<file path="src/rtl/rv_fetch_pkg.sv">
// Shared constants and helpers for the instruction-fetch front end.
package rv_fetch_pkg;

    localparam logic [31:0] NOP_INSTR   = 32'h0000_0013;
    localparam logic [31:0] INSTR_BYTES = 32'd4;
    localparam int unsigned FETCH_DEPTH = 2;
    // Fetch PC leads the delivered instruction PC by this many bytes.
    localparam logic [31:0] PC_LEAD     = 32'(FETCH_DEPTH) * INSTR_BYTES;

    function automatic logic [31:0] align_pc(input logic [31:0] pc);
        return {pc[31:2], 2'b00};
    endfunction

endpackage

</file>
<file path="src/rtl/fetch_pipe_reg.sv">
// One fetch pipeline stage: payload + valid with reset, flush and hold.
module fetch_pipe_reg #(
    parameter int            W         = 32,
    parameter logic [W-1:0]  FLUSH_VAL = '0
) (
    input  logic         clock,
    input  logic         reset,
    input  logic         hold,
    input  logic         flush,
    input  logic [W-1:0] d_payload,
    input  logic         d_valid,
    output logic [W-1:0] q_payload,
    output logic         q_valid
);

    // An invalid slot always carries FLUSH_VAL so bubbles never leak stale data.
    always_ff @(posedge clock) begin
        if (reset || flush) begin
            q_payload <= FLUSH_VAL;
            q_valid   <= 1'b0;
        end else if (!hold) begin
            q_payload <= d_valid ? d_payload : FLUSH_VAL;
            q_valid   <= d_valid;
        end
    end

endmodule

</file>
<file path="src/rtl/pc_fetch.sv">
// Instruction-fetch front end: PC register, 2-deep fetch pipe, redirect/halt
// handling and redirect/squash performance counters.
module pc_fetch
    import rv_fetch_pkg::*;
#(
    parameter logic [31:0] RESET_PC = 32'h0000_0000,
    parameter int          CNT_W    = 16
) (
    input  logic             clock,
    input  logic             reset,
    input  logic             redirect_en,
    input  logic [31:0]      redirect_pc,
    input  logic             halt,
    output logic [31:0]      imem_addr,
    output logic             imem_en,
    input  logic [31:0]      imem_rdata,
    output logic [31:0]      instr_out,
    output logic [31:0]      instr_pc,
    output logic             instr_valid,
    output logic [31:0]      fetch_pc,
    output logic             misalign_err,
    output logic [CNT_W-1:0] redirect_cnt,
    output logic [CNT_W-1:0] squash_cnt
);

    logic [31:0]    pc_reg;
    logic [31:0]    f1_pc;
    logic           f1_valid;
    logic           stall;
    logic [1:0]     squash_inc;
    logic [CNT_W:0] squash_sum;

    // Redirect overrides halt on the same edge.
    assign stall     = halt && !redirect_en;
    assign fetch_pc  = pc_reg;
    assign imem_en   = !reset;
    // While halted, re-read the F1 address so rdata matches F1 on release.
    assign imem_addr = halt ? f1_pc : pc_reg;

    always_ff @(posedge clock) begin
        if (reset) begin
            pc_reg <= RESET_PC;
        end else if (redirect_en) begin
            pc_reg <= align_pc(redirect_pc);
        end else if (!halt) begin
            pc_reg <= pc_reg + INSTR_BYTES;
        end
    end

    fetch_pipe_reg #(
        .W         (32),
        .FLUSH_VAL (32'h0000_0000)
    ) u_f1 (
        .clock     (clock),
        .reset     (reset),
        .hold      (stall),
        .flush     (redirect_en),
        .d_payload (pc_reg),
        .d_valid   (1'b1),
        .q_payload (f1_pc),
        .q_valid   (f1_valid)
    );

    fetch_pipe_reg #(
        .W         (64),
        .FLUSH_VAL ({NOP_INSTR, 32'h0000_0000})
    ) u_d (
        .clock     (clock),
        .reset     (reset),
        .hold      (stall),
        .flush     (redirect_en),
        .d_payload ({imem_rdata, f1_pc}),
        .d_valid   (f1_valid),
        .q_payload ({instr_out, instr_pc}),
        .q_valid   (instr_valid)
    );

    assign squash_inc = {1'b0, f1_valid} + {1'b0, instr_valid};
    assign squash_sum = {1'b0, squash_cnt} + {{(CNT_W-1){1'b0}}, squash_inc};

    always_ff @(posedge clock) begin
        if (reset) begin
            misalign_err <= 1'b0;
            redirect_cnt <= '0;
            squash_cnt   <= '0;
        end else if (redirect_en) begin
            if (redirect_pc[1:0] != 2'b00) begin
                misalign_err <= 1'b1;
            end
            redirect_cnt <= redirect_cnt + 1'b1;
            squash_cnt   <= squash_sum[CNT_W] ? '1 : squash_sum[CNT_W-1:0];
        end
    end

endmodule

</file>
<file path="config.mk">
export PLATFORM = asap7
export DESIGN_NAME = pc_fetch
export DESIGN_NICKNAME = d
export VERILOG_FILES = /design/src/rtl/rv_fetch_pkg.sv /design/src/rtl/fetch_pipe_reg.sv /design/src/rtl/pc_fetch.sv
export SDC_FILE = /design/constraint.sdc
export NUM_CORES = 1
export LEC_CHECK = 0
export BUFFER_PORTS_ARGS = -buffer_cell BUFx2_ASAP7_75t_R
export CAP_MARGIN = 25
export CORE_MARGIN = 1
export CORE_UTILIZATION = 35
export CORNER = TC
export DETAILED_ROUTE_END_ITERATION = 10
export PLACE_DENSITY = 0.55
export REMOVE_ABC_BUFFERS = 1
export SLEW_MARGIN = 20
export SYNTH_ARGS = -nofsm -noshare
export SYNTH_HDL_FRONTEND = slang
export SYNTH_SLANG_ARGS = --single-unit
</file>
<file path="constraint.sdc">
# times in ps, capacitances in fF
create_clock -name clock -period 760 [get_ports clock]
set_clock_uncertainty 5 [all_clocks]
set_input_delay 38 -clock clock [delete_from_list [all_inputs] [get_ports clock]]
set_output_delay 38 -clock clock [all_outputs]
set_load 3 [all_outputs]
</file>
Yosys cells after proc, flatten, opt, wreduce, memory -nomap -nowiden
Cells that the tools add are included.

Logic and storage cells: 26. Bits in registers: 163.

Equal/unequal tests: 1. $add $sub $neg: 4. Reductions and logical operators: 7. Mux-type cells: 5.

Operators with widths (count): $mux W32 (3); $mux W64 (1); $add A32 B3 Y32 const B (1); $add A16 B2 Y17 (1); $add A16 B1 Y16 const B (1); $mux W16 (1); $add A1 B1 Y2 (1); $logic_not A1 Y1 (2); $ne A2 B2 Y1 const B (1); $reduce_and A2 Y1 (1); $reduce_bool A2 Y1 (1); $reduce_or A2 Y1 (1); $logic_and A1 B1 Y1 (1); $logic_or A1 B1 Y1 (1).

Longest topological paths before layout
Gate-level depths: netlist (run 1).

Depth after elaboration: 3. Mapped depth: 7.

Modules after synthesis
A second synthesis (run 1) with hierarchy kept.

Cells, all modules: 1026. Area total of the unflattened synthesis: 121.262 µm².

By module, submodules not included: pc_fetch (area an instance 57.197 µm², instances 1, cells each 494, seq. area each 18.371 µm²); fetch_pipe_reg at u_d (area an instance 42.442 µm², instances 1, cells each 354, seq. area each 18.954 µm²); fetch_pipe_reg at u_f1 (area an instance 21.622 µm², instances 1, cells each 178, seq. area each 9.623 µm²).

Worst setup path after synthesis (run 1)
No wires, ideal clock.

Path kind: reg-to-reg. From: register squash_cnt[0]. To: register squash_cnt[6]. Required time: 733.8 ps. Arrival: 279.1 ps. Cell stages (with the launch flop): 8. Path slack: 454.7 ps. Clock period less this slack: 305.3 ps. Setup time: 21.2 ps. Cell sequence: DFFHQNx1 FAx1 NAND2x1 OR5x1 BUFx2 OR3x1 BUFx3 OAI22x1.

Longest elaborated chain between the ends: 2.

Ends and longest elaborated chain: start: declaration (RTL line pc_fetch.sv:23) `output logic [CNT_W-1:0] squash_cnt`; start signal: assignment (RTL line pc_fetch.sv:91) `squash_cnt <= squash_sum[CNT_W] ? '1 : squash_sum[CNT_W-1:0];`; $add A16 B2 Y17 (RTL line pc_fetch.sv:79) `assign squash_sum = {1'b0, squash_cnt} + {{(CNT_W-1){1'b0}}, squash_inc};`; $mux W16 (RTL line pc_fetch.sv:91).

Every way passes these cells. A chain may end at the register's enable or synchronous reset.

Final worst setup path (run 1)
From: input halt. To: output imem_addr[2].

Longest elaborated chain between the ends: 1.

Ends and longest elaborated chain: start: declaration (RTL line pc_fetch.sv:13) `input logic halt,`; $mux W32 (RTL line pc_fetch.sv:38) `assign imem_addr = halt ? f1_pc : pc_reg;`; end: declaration (RTL line pc_fetch.sv:14) `output logic [31:0] imem_addr,`.

Every way passes these cells.

==> results of run 1 <==
sequential cells by signal (all words and copies together), names as in the netlist:
register / flops
u_d.q_payload: 62
fetch_pc: 30
u_f1.q_payload: 30
redirect_cnt: 16
squash_cnt: 16
misalign_err: 1
u_d.q_valid: 1
u_f1.q_valid: 1
kinds of logic (layout without fill, tap and decap cells):
logic type,after synthesis,count (layout),share of synthesized area [%]
compound gates,188,188,17.97
xor+xnor,13,13,1.797
fa+ha+maj,1,1,0.1759
buf+inv,216,491,10.34
flops,157,157,39.46
other cells,1,6,0.03770
simple gates,381,381,30.21
cells in the final DEF (no fill, tap or decap), types with 2 or more instances in the layout:
| cell type | n |
|---|---|
| NAND2x1 | 47 |
| BUFx24 | 4 |
| BUFx10 | 18 |
| TIELOx1 | 6 |
| NOR2x1 | 21 |
| BUFx2 | 317 |
| AO21x1 | 17 |
| AOI21x1 | 39 |
| AOI211x1 | 3 |
| OR5x1 | 13 |
| INVx2 | 2 |
| AO221x1 | 7 |
| BUFx3 | 8 |
| XNOR2x2 | 13 |
| OAI21x1 | 17 |
| OR3x1 | 103 |
| OR4x1 | 25 |
| OR2x2 | 16 |
| AND2x2 | 53 |
| OA21x2 | 74 |
| AO32x1 | 7 |
| AND4x1 | 5 |
| OA211x2 | 22 |
| NOR3x1 | 10 |
| AND3x1 | 83 |
| AND5x1 | 3 |
| DFFHQNx1 | 157 |
| INVx3 | 5 |
| INVx1 | 133 |
timing repair:
action,CTS,global route
hold buffers,83,11
hold endpoints to repair,58,11
setup endpoints to repair,0,0
worst min-delay path by stage:
| stage | startpoint | to | slack (ps) | depth (start not counted) |
|---|---|---|---|---|
| floorplan | reset | squash_cnt[0]$_SDFFE_PP0P_ | 28 | 1 |
| global placement | squash_cnt[15]$_SDFFE_PP0P_ | squash_cnt[15]$_SDFFE_PP0P_ | 53 | 1 |
| detailed placement | squash_cnt[15]$_SDFFE_PP0P_ | squash_cnt[15]$_SDFFE_PP0P_ | 53 | 1 |
| CTS | imem_rdata[27] | u_d.q_payload[59]$_SDFFE_PP0N_ | 0.01 | 4 |
| global route | imem_rdata[2] | u_d.q_payload[34]$_SDFFE_PP0N_ | -0.5 | 4 |
| finish | imem_rdata[2] | u_d.q_payload[34]$_SDFFE_PP0N_ | 3 | 4 |
cells in the mapped netlist, types with 2 or more instances:
library cell	instances
XNOR2x2	13
NAND2x1	47
AND3x1	83
AOI211x1	3
AND5x1	3
OR2x2	16
AO32x1	7
OAI21x1	17
DFFHQNx1	157
INVx1	135
OR5x1	13
BUFx2	76
AND4x1	5
OA21x2	74
AO21x1	17
OR4x1	25
BUFx3	3
NOR2x1	21
OR3x1	103
BUFx6f	2
OA211x2	22
AND2x2	53
NOR3x1	10
AO221x1	7
AOI21x1	39
through the flow:
step	cell area (um2)	hold slack [ps]	worst slack, ps	total power, mW
3_3_place_gp	131.0	52.68	355.3	0.3401
3_5_place_dp	131.0	53.00	349.9	0.3400
5_1_grt	144.3	-0.5315	375.5	0.6176
6_report	144.3	3.266	394.4	0.6033
4_1_cts	143.5	0.01005	396.6	0.6065
2_1_floorplan	110.1	27.71	349.2	0.3109
tightest hold or removal path: stages:
cell and delay, ps:
BUFx2 15, BUFx2 18, AND3x1 14, OA21x2 22
per-layer routing:
layer / vias up / wire, um / track usage, %
M2: 4924 / 1209 / 20.24
M3: 513 / 1385 / 16.91
M5: 2 / 112 / 2.284
M4: 140 / 249 / 2.791
M1: 3742 / - / -
M7: - / 0 / 0
M6: 0 / 3 / 0
layout make-up:
type | count | area (um2)
clock inverter | 8 | 0.9040
multi-input combinational | 583 | 58.19
sequential | 157 | 45.78
tie | 6 | 0.2624
inverter | 135 | 5.934
tap | 134 | 3.907
clock buffer | 23 | 5.526
timing repair buffer | 325 | 23.81
fill | 1799 | 183.9
power breakdown:
group	leakage, nW	switching [mW]	total, mW	internal [mW]
sequential	34.7	0.00732	0.259	0.252
clock	9.32	0.104	0.264	0.160
combinational	87.9	0.0430	0.0795	0.0364
total	132	0.154	0.603	0.449
==> impl_metrics.yaml, run 1 <==
timing:
  post-route-period-util_pct: 48.11
  fin_crit_ps: 365.6
  finalSetupTns_ps: 0
  slew_headroom_pct: 27.42
  rsz0062_at_grt: "false"
  max_clock_freq_ghz: 2.735
  drv_slew: 0
  hold_violations: 0
  setup_violations: 0
  tightestPinTransition_ps: 232.2
critical_path:
  worstPathArrival_ps: 323
  crit_required_ps: 717
  crit_end: "imem_addr[2]"
  rrSetupSlack_ps: 417
  crit_fanout: 47
  r2r_end: "squash_cnt[6]$_SDFFE_PP0P_"
  r2r-start: "squash_cnt[0]$_SDFFE_PP0P_"
  crit_type: "in -> out"
  cp.depth: 5
  critPathTopFamily: "buffers and inverters"
  critPathCaptureType: "primary output"
  worstRegToRegCells: 5
  crit_path_max_incr_delay_ps: 106
  crit_chain: "BUFx3, INVx1, AND2x2, AOI21x1, BUFx2"
  critPathSlowestCell: "INVx1"
  crit_path_start: "halt"
  critPathBufInv: 3
  cp-start-kind: "input port"
global_route:
  grt_pass1_wl_um: 4505
  grt_max_degree: 66
  grt_usage_pct: 8.657
  grt_pass1_vias: 8686
  overflow: 0
clock_tree:
  clk_latency_ps: 87
  postCtsSetupBuffers: 0
  cts_buffers: 17
  cts_max_level: 4
  cts_buffer_depth: 2
  cts_tree: "done"
  ctsRootBufferMaster: "BUFx4"
  cts_resized: 0
  numClockSinks: 157
  path_clk_slew_ps: 16
synth:
  synth_top_cell_by_area: "DFFHQNx1"
  yosys-top-cells-area: "DFFHQNx1, OR3x1, OA21x2"
  ys_ff_latch: 157
  yosysWarnings: 1
  ys_seq_area_share_pct: 39.46
  synth_ff_type: "DFFHQNx1"
  async_flop_share_pct: 0
  yosysTopAreaCellShare_pct: 39.46
  synth.distinct_cells: 31
  synthCells: 957
  synth_area_um2: 116.0
  avgSynthCellArea_um2: 0.1212
detailed_routing:
  antenna_left: 0
  wl_per_cell_um: 2.160
  routed_wirelength_um: 2961
  detail_route.vias_per_cell: 6.799
  drt_iter0_drc: 222
  vias: 9321
  first_pass_iters: 4
  drc_errors: 0
floorplan:
  die_h_um: 20.21
  io_pins: 231
  dieArea_um2: 408.3
  fp.coreArea_um2: 328.2
  rows: 67
  die_x_um: 20.21
  initial_core_util_pct: 35.35
hold_path:
  hp-class: "in -> reg"
run_status:
  status: "finished clean"
final_layout:
  n_antenna_cell: 0
  final_util_pct: 43.97
  area_growth_pct: 24.39
  drive_gt1_share_pct: 43.41
  nets: 1294
  stdcell_count: 1371
placement:
  io_buffers: 224
  place_inst: 1246
  gp_congestion: 0.5532
  dpl.hpwl_um: 1989
power:
  pwr_density_cell_mw_per_mm2: 4180
  max-vdd-ir-drop_v: 0.001654
  p_leak_nw: 132.0
flow_run:
  drv_cap: 0
(Power assumes the default switching activity.)
==> inputs of run 2 (changes only) <==
--- a/config.mk
+++ b/config.mk
@@ -5,13 +5,14 @@
 export SDC_FILE = /design/constraint.sdc
 export NUM_CORES = 1
 export LEC_CHECK = 0
+export ABC_AREA = 1
 export BUFFER_PORTS_ARGS = -buffer_cell BUFx2_ASAP7_75t_R
 export CAP_MARGIN = 25
 export CORE_MARGIN = 1
 export CORE_UTILIZATION = 35
 export CORNER = TC
 export DETAILED_ROUTE_END_ITERATION = 10
-export PLACE_DENSITY = 0.55
+export PLACE_DENSITY = 0.57
 export REMOVE_ABC_BUFFERS = 1
 export SLEW_MARGIN = 20
 export SYNTH_ARGS = -nofsm -noshare
==> constraint.sdc (replaced) <==
# times in ps, capacitances in fF
create_clock -name clock -period 310 [get_ports clock]
set_clock_uncertainty 5 [all_clocks]
set_input_delay 15.5 -clock clock [delete_from_list [all_inputs] [get_ports clock]]
set_output_delay 15.5 -clock clock [all_outputs]
set_load 3 [all_outputs]
==> impl_metrics.yaml, run 2 <==
run_status:
  status: "finished clean"
critical_path:
  worstPathArrival_ps: 361
  cpMostUsedCell: "NAND2x1"
  critPathBufInv: 0
  crit_chain: "FAx1, NAND2x1, NOR2x1, NAND2x1, NOR2x2, NAND2x1, XOR2x2, OA21x2"
  crit_fanout: 4
  critPathSlowestCell: "DFFHQNx1"
  cp-start-kind: "flop"
  critPathCaptureType: "flop"
  crit_required_ps: 383
  crit_path_max_incr_delay_ps: 69
  critPathTopFamily: "simple AND/OR/NAND/NOR gates"
  crit_type: "reg -> reg"
synth:
  ys_seq_area_share_pct: 38.55
  synthCells: 988
  synth_area_um2: 118.8
  synth_ff_type: "DFFHQNx1"
  ys_ff_latch: 157
  synth_common_cells: "INVx1, DFFHQNx1, AND2x2"
  synth.distinct_cells: 33
  yosys-top-cells-area: "DFFHQNx1, AND2x2, NOR2x1"
  yosysWarnings: 1
  async_flop_share_pct: 0
  yosysTopAreaCellShare_pct: 38.55
  synth_most_common_cell: "INVx1"
  synth_top_cell_by_area: "DFFHQNx1"
  avgSynthCellArea_um2: 0.1202
floorplan:
  io_pins: 231
  rows: 67
  initial_core_util_pct: 35.76
  die_h_um: 20.42
  die_x_um: 20.42
  dieArea_um2: 417.0
  fp.coreArea_um2: 332.1
final_layout:
  design_area_um2: 156.1
  n_antenna_cell: 0
  largest-register: "u_d.q_payload"
  final_util_pct: 47.00
  area_growth_pct: 31.43
  largest_reg_flops: 62
  final_common_cell: "BUFx2"
  drive_gt1_share_pct: 48.35
  final_cell_mix: "BUFx2, INVx1, DFFHQNx1"
  nets: 1454
hold_path:
  hp-class: "in -> reg"
timing:
  post-route-period-util_pct: 92.79
  drv_slew: 0
  max_clock_freq_ghz: 3.476
  finalSetupTns_ps: 0
  setup_violations: 0
  whs_ps: 4.837
  slew_headroom_pct: 48.18
  tightestPinTransition_ps: 165.8
  rsz0062_at_grt: "false"
  hold_violations: 0
  fin_crit_ps: 287.7
power:
  pwr_density_cell_mw_per_mm2: 9541
  max-vdd-ir-drop_v: 0.003659
  p_seq_share_pct: 42.9
  switching_share_pct: 24.85
  internal-power_mw: 1.119
  clkPwrFrac_pct: 42.4
  p_total_mw: 1.489
  combPwrFrac_pct: 14.7
  p_leak_nw: 146.3
  switching_power_mw: 0.3701
clock_tree:
  cts_max_level: 4
  ctsRootBufferMaster: "BUFx4"
  numClockSinks: 157
  cts_tree: "done"
  cts_buffer_depth: 2
  clk_latency_ps: 86
  postCtsSetupBuffers: 0
  path_clk_slew_ps: 17
  cts_buffers: 17
detailed_routing:
  routed_wirelength_um: 2893
  first_pass_iters: 4
  detail_route.vias_per_cell: 6.172
  drt_iter0_drc: 195
  wl_m2_um: 1211
  drc_errors: 0
  vias: 9455
  antenna_left: 0
  wl_m3_um: 1292
  wl_per_cell_um: 1.888
  route.m4.wl_um: 304
placement:
  placed_area_um2: 135.8
  gp_congestion: 0.5505
  io_buffers: 224
  dpl.hpwl_um: 2067
global_route:
  grt_max_degree: 69
  overflow: 0
  grt_pass1_vias: 9192
  grt_pass1_wl_um: 4464
  grt_usage_pct: 8.442
flow_run:
  drv_cap: 0
## run 2: cell types whose count changed in the layout (fill, tap and decap cells not counted), sizes merged, moves of 23 or more
cell	delta
BUF	+118
OR3	-102
NOR2	+92
AND3	-72
INV	+57
AO32	+55
AND2	+51
AO21	+35
OA21	-26
NAND2	+23
OR4	-23
## run 2: kinds of logic (layout without fill, tap and decap cells)
group                      after synthesis  after routing  synth area share, %
DFF                                    157            157                38.55
xor gates and xnor gates                20             20                2.750
and+or+nand+nor                        323            323                25.84
AOI/OAI and AO/OA                      226            226                20.62
adders and majority gates                1              1               0.1719
buffers and inverters                  260            665                12.03
other                                    1              6              0.03683
## run 2: path summary, 6_finish.rpt
| path | depth (start not counted) | slack, ps | to | start |
|---|---|---|---|---|
| setup / recovery | 8 | 22 | squash_cnt[6]$_SDFFE_PP0P_ | u_f1.q_valid$_SDFFE_PP0N_ |
| hold / removal | 6 | 5 | fetch_pc[19]$_SDFFE_PP0P_ | redirect_pc[19] |
| setup reg to reg | 8 | 22 | squash_cnt[6]$_SDFFE_PP0P_ | u_f1.q_valid$_SDFFE_PP0N_ |
| hold reg to reg | 2 | 64 | redirect_cnt[15]$_SDFFE_PP0P_ | redirect_cnt[15]$_SDFFE_PP0P_ |
## run 2: worst reg2reg max path: cells and delay by family (launching register included)
| family | cells | stage delay [ps] |
|---|---|---|
| adder cells (fa/ha/maj) | 1 | 37 |
| AND/OR/NAND/NOR | 5 | 117 |
| XOR/XNOR | 1 | 30 |
| AO/OA/AOI/OAI | 1 | 23 |
| flip-flops | 1 | 69 |
## run 2: timing repair
action,CTS,global route
hold endpoints to repair,77,1
resized for setup,0,0
hold buffers,193,1
## run 2: cell type report
cell class                      instances  area (um2)
Clock inverter                          4      0.3208
Inverter                              195       8.748
Fill cell                            1874       176.0
Tap cell                              134       3.907
Sequential cell                       157       45.78
Multi-Input combinational cell        570       58.66
Timing Repair Buffer                  438       32.59
Tie cell                                6      0.2624
Clock buffer                           28       5.832
## run 2: per-layer routing
layer	part of all wire (%)	GRT usage (%)
M7	0	0
M2	42	19.25
M6	0	0
M4	11	3.872
M3	45	16.16
M5	2.9	2.034
## run 2: power groups by stage
stage | Combinational [mW] | Clock, mW | Sequential [mW]
2_1_floorplan | 0.110 | 0 | 0.656
3_3_place_gp | 0.179 | 0 | 0.658
3_5_place_dp | 0.179 | 0 | 0.658
4_1_cts | 0.220 | 0.642 | 0.639
5_1_grt | 0.230 | 0.662 | 0.638
6_report | 0.219 | 0.632 | 0.638
## run 2: per-stage QoR
step | setup slack [ps] | cells
floorplan | 14.25 | 928
global placement | 23.96 | 1306
detailed placement | 20.14 | 1306
CTS | 20.36 | 1531
global route | 7.812 | 1532
finish | 22.35 | 1532
==> inputs of run 3 (changes only) <==
--- a/config.mk
+++ b/config.mk
@@ -7,12 +7,14 @@
 export LEC_CHECK = 0
 export ABC_AREA = 1
 export BUFFER_PORTS_ARGS = -buffer_cell BUFx2_ASAP7_75t_R
-export CAP_MARGIN = 25
+export CAP_MARGIN = 10
+export CELL_PAD_IN_SITES_DETAIL_PLACEMENT = 1
+export CELL_PAD_IN_SITES_GLOBAL_PLACEMENT = 2
 export CORE_MARGIN = 1
-export CORE_UTILIZATION = 35
+export CORE_UTILIZATION = 30
 export CORNER = TC
 export DETAILED_ROUTE_END_ITERATION = 10
-export PLACE_DENSITY = 0.57
+export PLACE_DENSITY = 0.74
 export REMOVE_ABC_BUFFERS = 1
 export SLEW_MARGIN = 20
 export SYNTH_ARGS = -nofsm -noshare
==> impl_metrics.yaml, run 3 (same netlist as run 2, synthesis figures left out) <==
run_status:
  status: "finished clean"
critical_path:
  cp-start-kind: "flop"
  crit_fanout: 5
  worstPathArrival_ps: 360
  crit_type: "reg -> reg"
  critPathTopFamily: "simple AND/OR/NAND/NOR gates"
  crit_path_max_incr_delay_ps: 73
  crit_chain: "NOR2x2, NAND2x2, NOR2x2, NAND2x2, INVx3, NAND2x2, NAND2x1, NAND2x1, AOI21x1, BUFx2"
  critPathCaptureType: "flop"
  cpMostUsedCell: "NAND2x2"
  critPathSlowestCell: "DFFHQNx1"
  critPathBufInv: 2
  crit_required_ps: 384
power:
  pwr_density_cell_mw_per_mm2: 9595
  switching_power_mw: 0.3758
  clkPwrFrac_pct: 43.0
  p_leak_nw: 147.6
  p_seq_share_pct: 42.3
  p_total_mw: 1.509
  internal-power_mw: 1.133
  max-vdd-ir-drop_v: 0.003316
  combPwrFrac_pct: 14.7
  switching_share_pct: 24.91
timing:
  tightestPinTransition_ps: 171.0
  finalSetupTns_ps: 0
  setup_violations: 0
  slew_headroom_pct: 46.56
  drv_slew: 0
  worst_slack_ps: 24.27
  post-route-period-util_pct: 92.17
  fin_crit_ps: 285.7
  hold_violations: 0
  max_clock_freq_ghz: 3.500
  rsz0062_at_grt: "false"
detailed_routing:
  drt_iter0_drc: 178
  drc_errors: 0
  route.m4.wl_um: 312
  routed_wirelength_um: 3257
  detail_route.vias_per_cell: 6.308
  vias: 9783
  antenna_left: 0
  wl_m3_um: 1528
  wl_m2_um: 1323
  first_pass_iters: 4
  wl_per_cell_um: 2.100
final_layout:
  drive_gt1_share_pct: 48.61
  final_cell_mix: "BUFx2, INVx1, DFFHQNx1"
  nets: 1463
  largest-register: "u_d.q_payload"
  final_common_cell: "BUFx2"
  area_growth_pct: 32.37
  n_antenna_cell: 0
  largest_reg_flops: 62
  final_util_pct: 40.25
  stdcell_count: 1551
  multi_input_area_um2: 58.66
  regArea_um2: 45.78
  nFillCells: 2624
placement:
  dpl.hpwl_um: 2298
  place_inst: 1321
  gp_congestion: 0.5578
  io_buffers: 224
  place_ws_ps: 25.93
clock_tree:
  cts_tree: "done"
  clk_latency_ps: 88
  cts_max_level: 4
  cts_resized: 0
  ctsRootBufferMaster: "BUFx4"
  numClockSinks: 157
  cts_buffer_depth: 2
  cts_buffers: 17
  path_clk_slew_ps: 20
  postCtsSetupBuffers: 0
floorplan:
  dieArea_um2: 479.5
  fp.coreArea_um2: 390.6
  rows: 73
  initial_core_util_pct: 30.41
  io_pins: 231
  die_h_um: 21.90
  die_x_um: 21.90
hold_path:
  hp-class: "in -> reg"
global_route:
  grt_max_degree: 68
  grt_pass1_vias: 9850
  overflow: 0
  grt_pass1_wl_um: 5057
  grt_usage_pct: 8.306
flow_run:
  drv_cap: 0
run 3: worst reg2reg max path: stages, from the launching register on:
cell and delay (ps):
DFFHQNx1 73, NOR2x2 27, NAND2x2 29, NOR2x2 34
NAND2x2 28, INVx3 13, NAND2x2 14, NAND2x1 11
NAND2x1 13, AOI21x1 11, BUFx2 21
run 3: final timing paths:
path	start	slack (ps)	to	depth (start not counted)
hold reg to reg	redirect_cnt[8]$_SDFFE_PP0P_	63	redirect_cnt[8]$_SDFFE_PP0P_	1
setup / recovery	fetch_pc[2]$_SDFFE_PP0P_	24	fetch_pc[30]$_SDFFE_PP0P_	10
hold / removal	redirect_pc[2]	6	fetch_pc[2]$_SDFFE_PP0P_	5
setup reg to reg	fetch_pc[2]$_SDFFE_PP0P_	24	fetch_pc[30]$_SDFFE_PP0P_	10
run 3: power by group through the flow:
stage	combinational, mW	clock, mW	sequential, mW
after global routing	0.235	0.680	0.638
after CTS	0.224	0.661	0.638
final	0.222	0.648	0.638
after global placement	0.182	0	0.658
after detailed placement	0.182	0	0.658
after floorplan	0.110	0	0.656
run 3: through the flow:
stage                     hold WS [ps]  cell area, um2
after CTS                        3.355           157.2
after detailed placement         38.38           136.4
after global routing           0.08706           157.2
after global placement           38.17           136.4
after floorplan                  5.209           113.4
final                            5.860           157.2
run 3: what timing repair did:
| action | 4_1_cts | 5_1_grt |
|---|---|---|
| hold buffers | 200 | 0 |
| hold endpoints to repair | 96 | 0 |
| endpoints found under the setup margin | 0 | 0 |
run 3: layout make-up:
type                            instances  area share, %
Multi-Input combinational cell        570          37.31
Tap cell                              146          2.708
Clock buffer                           26          3.737
Timing Repair Buffer                  447          21.17
Sequential cell                       157          29.12
Clock inverter                          4         0.2226
Tie cell                                6         0.1669
Inverter                              195          5.564
run 3: layer usage:
| metal | vias up | track usage, % | part of all wire (%) |
|---|---|---|---|
| M7 | - | 0 | 0 |
| M4 | 112 | 3.562 | 9.6 |
| M3 | 470 | 16.72 | 47 |
| M5 | 0 | 1.931 | 2.9 |
| M1 | 3926 | - | - |
| M2 | 5275 | 18.28 | 41 |
| M6 | 0 | 0 | 0 |
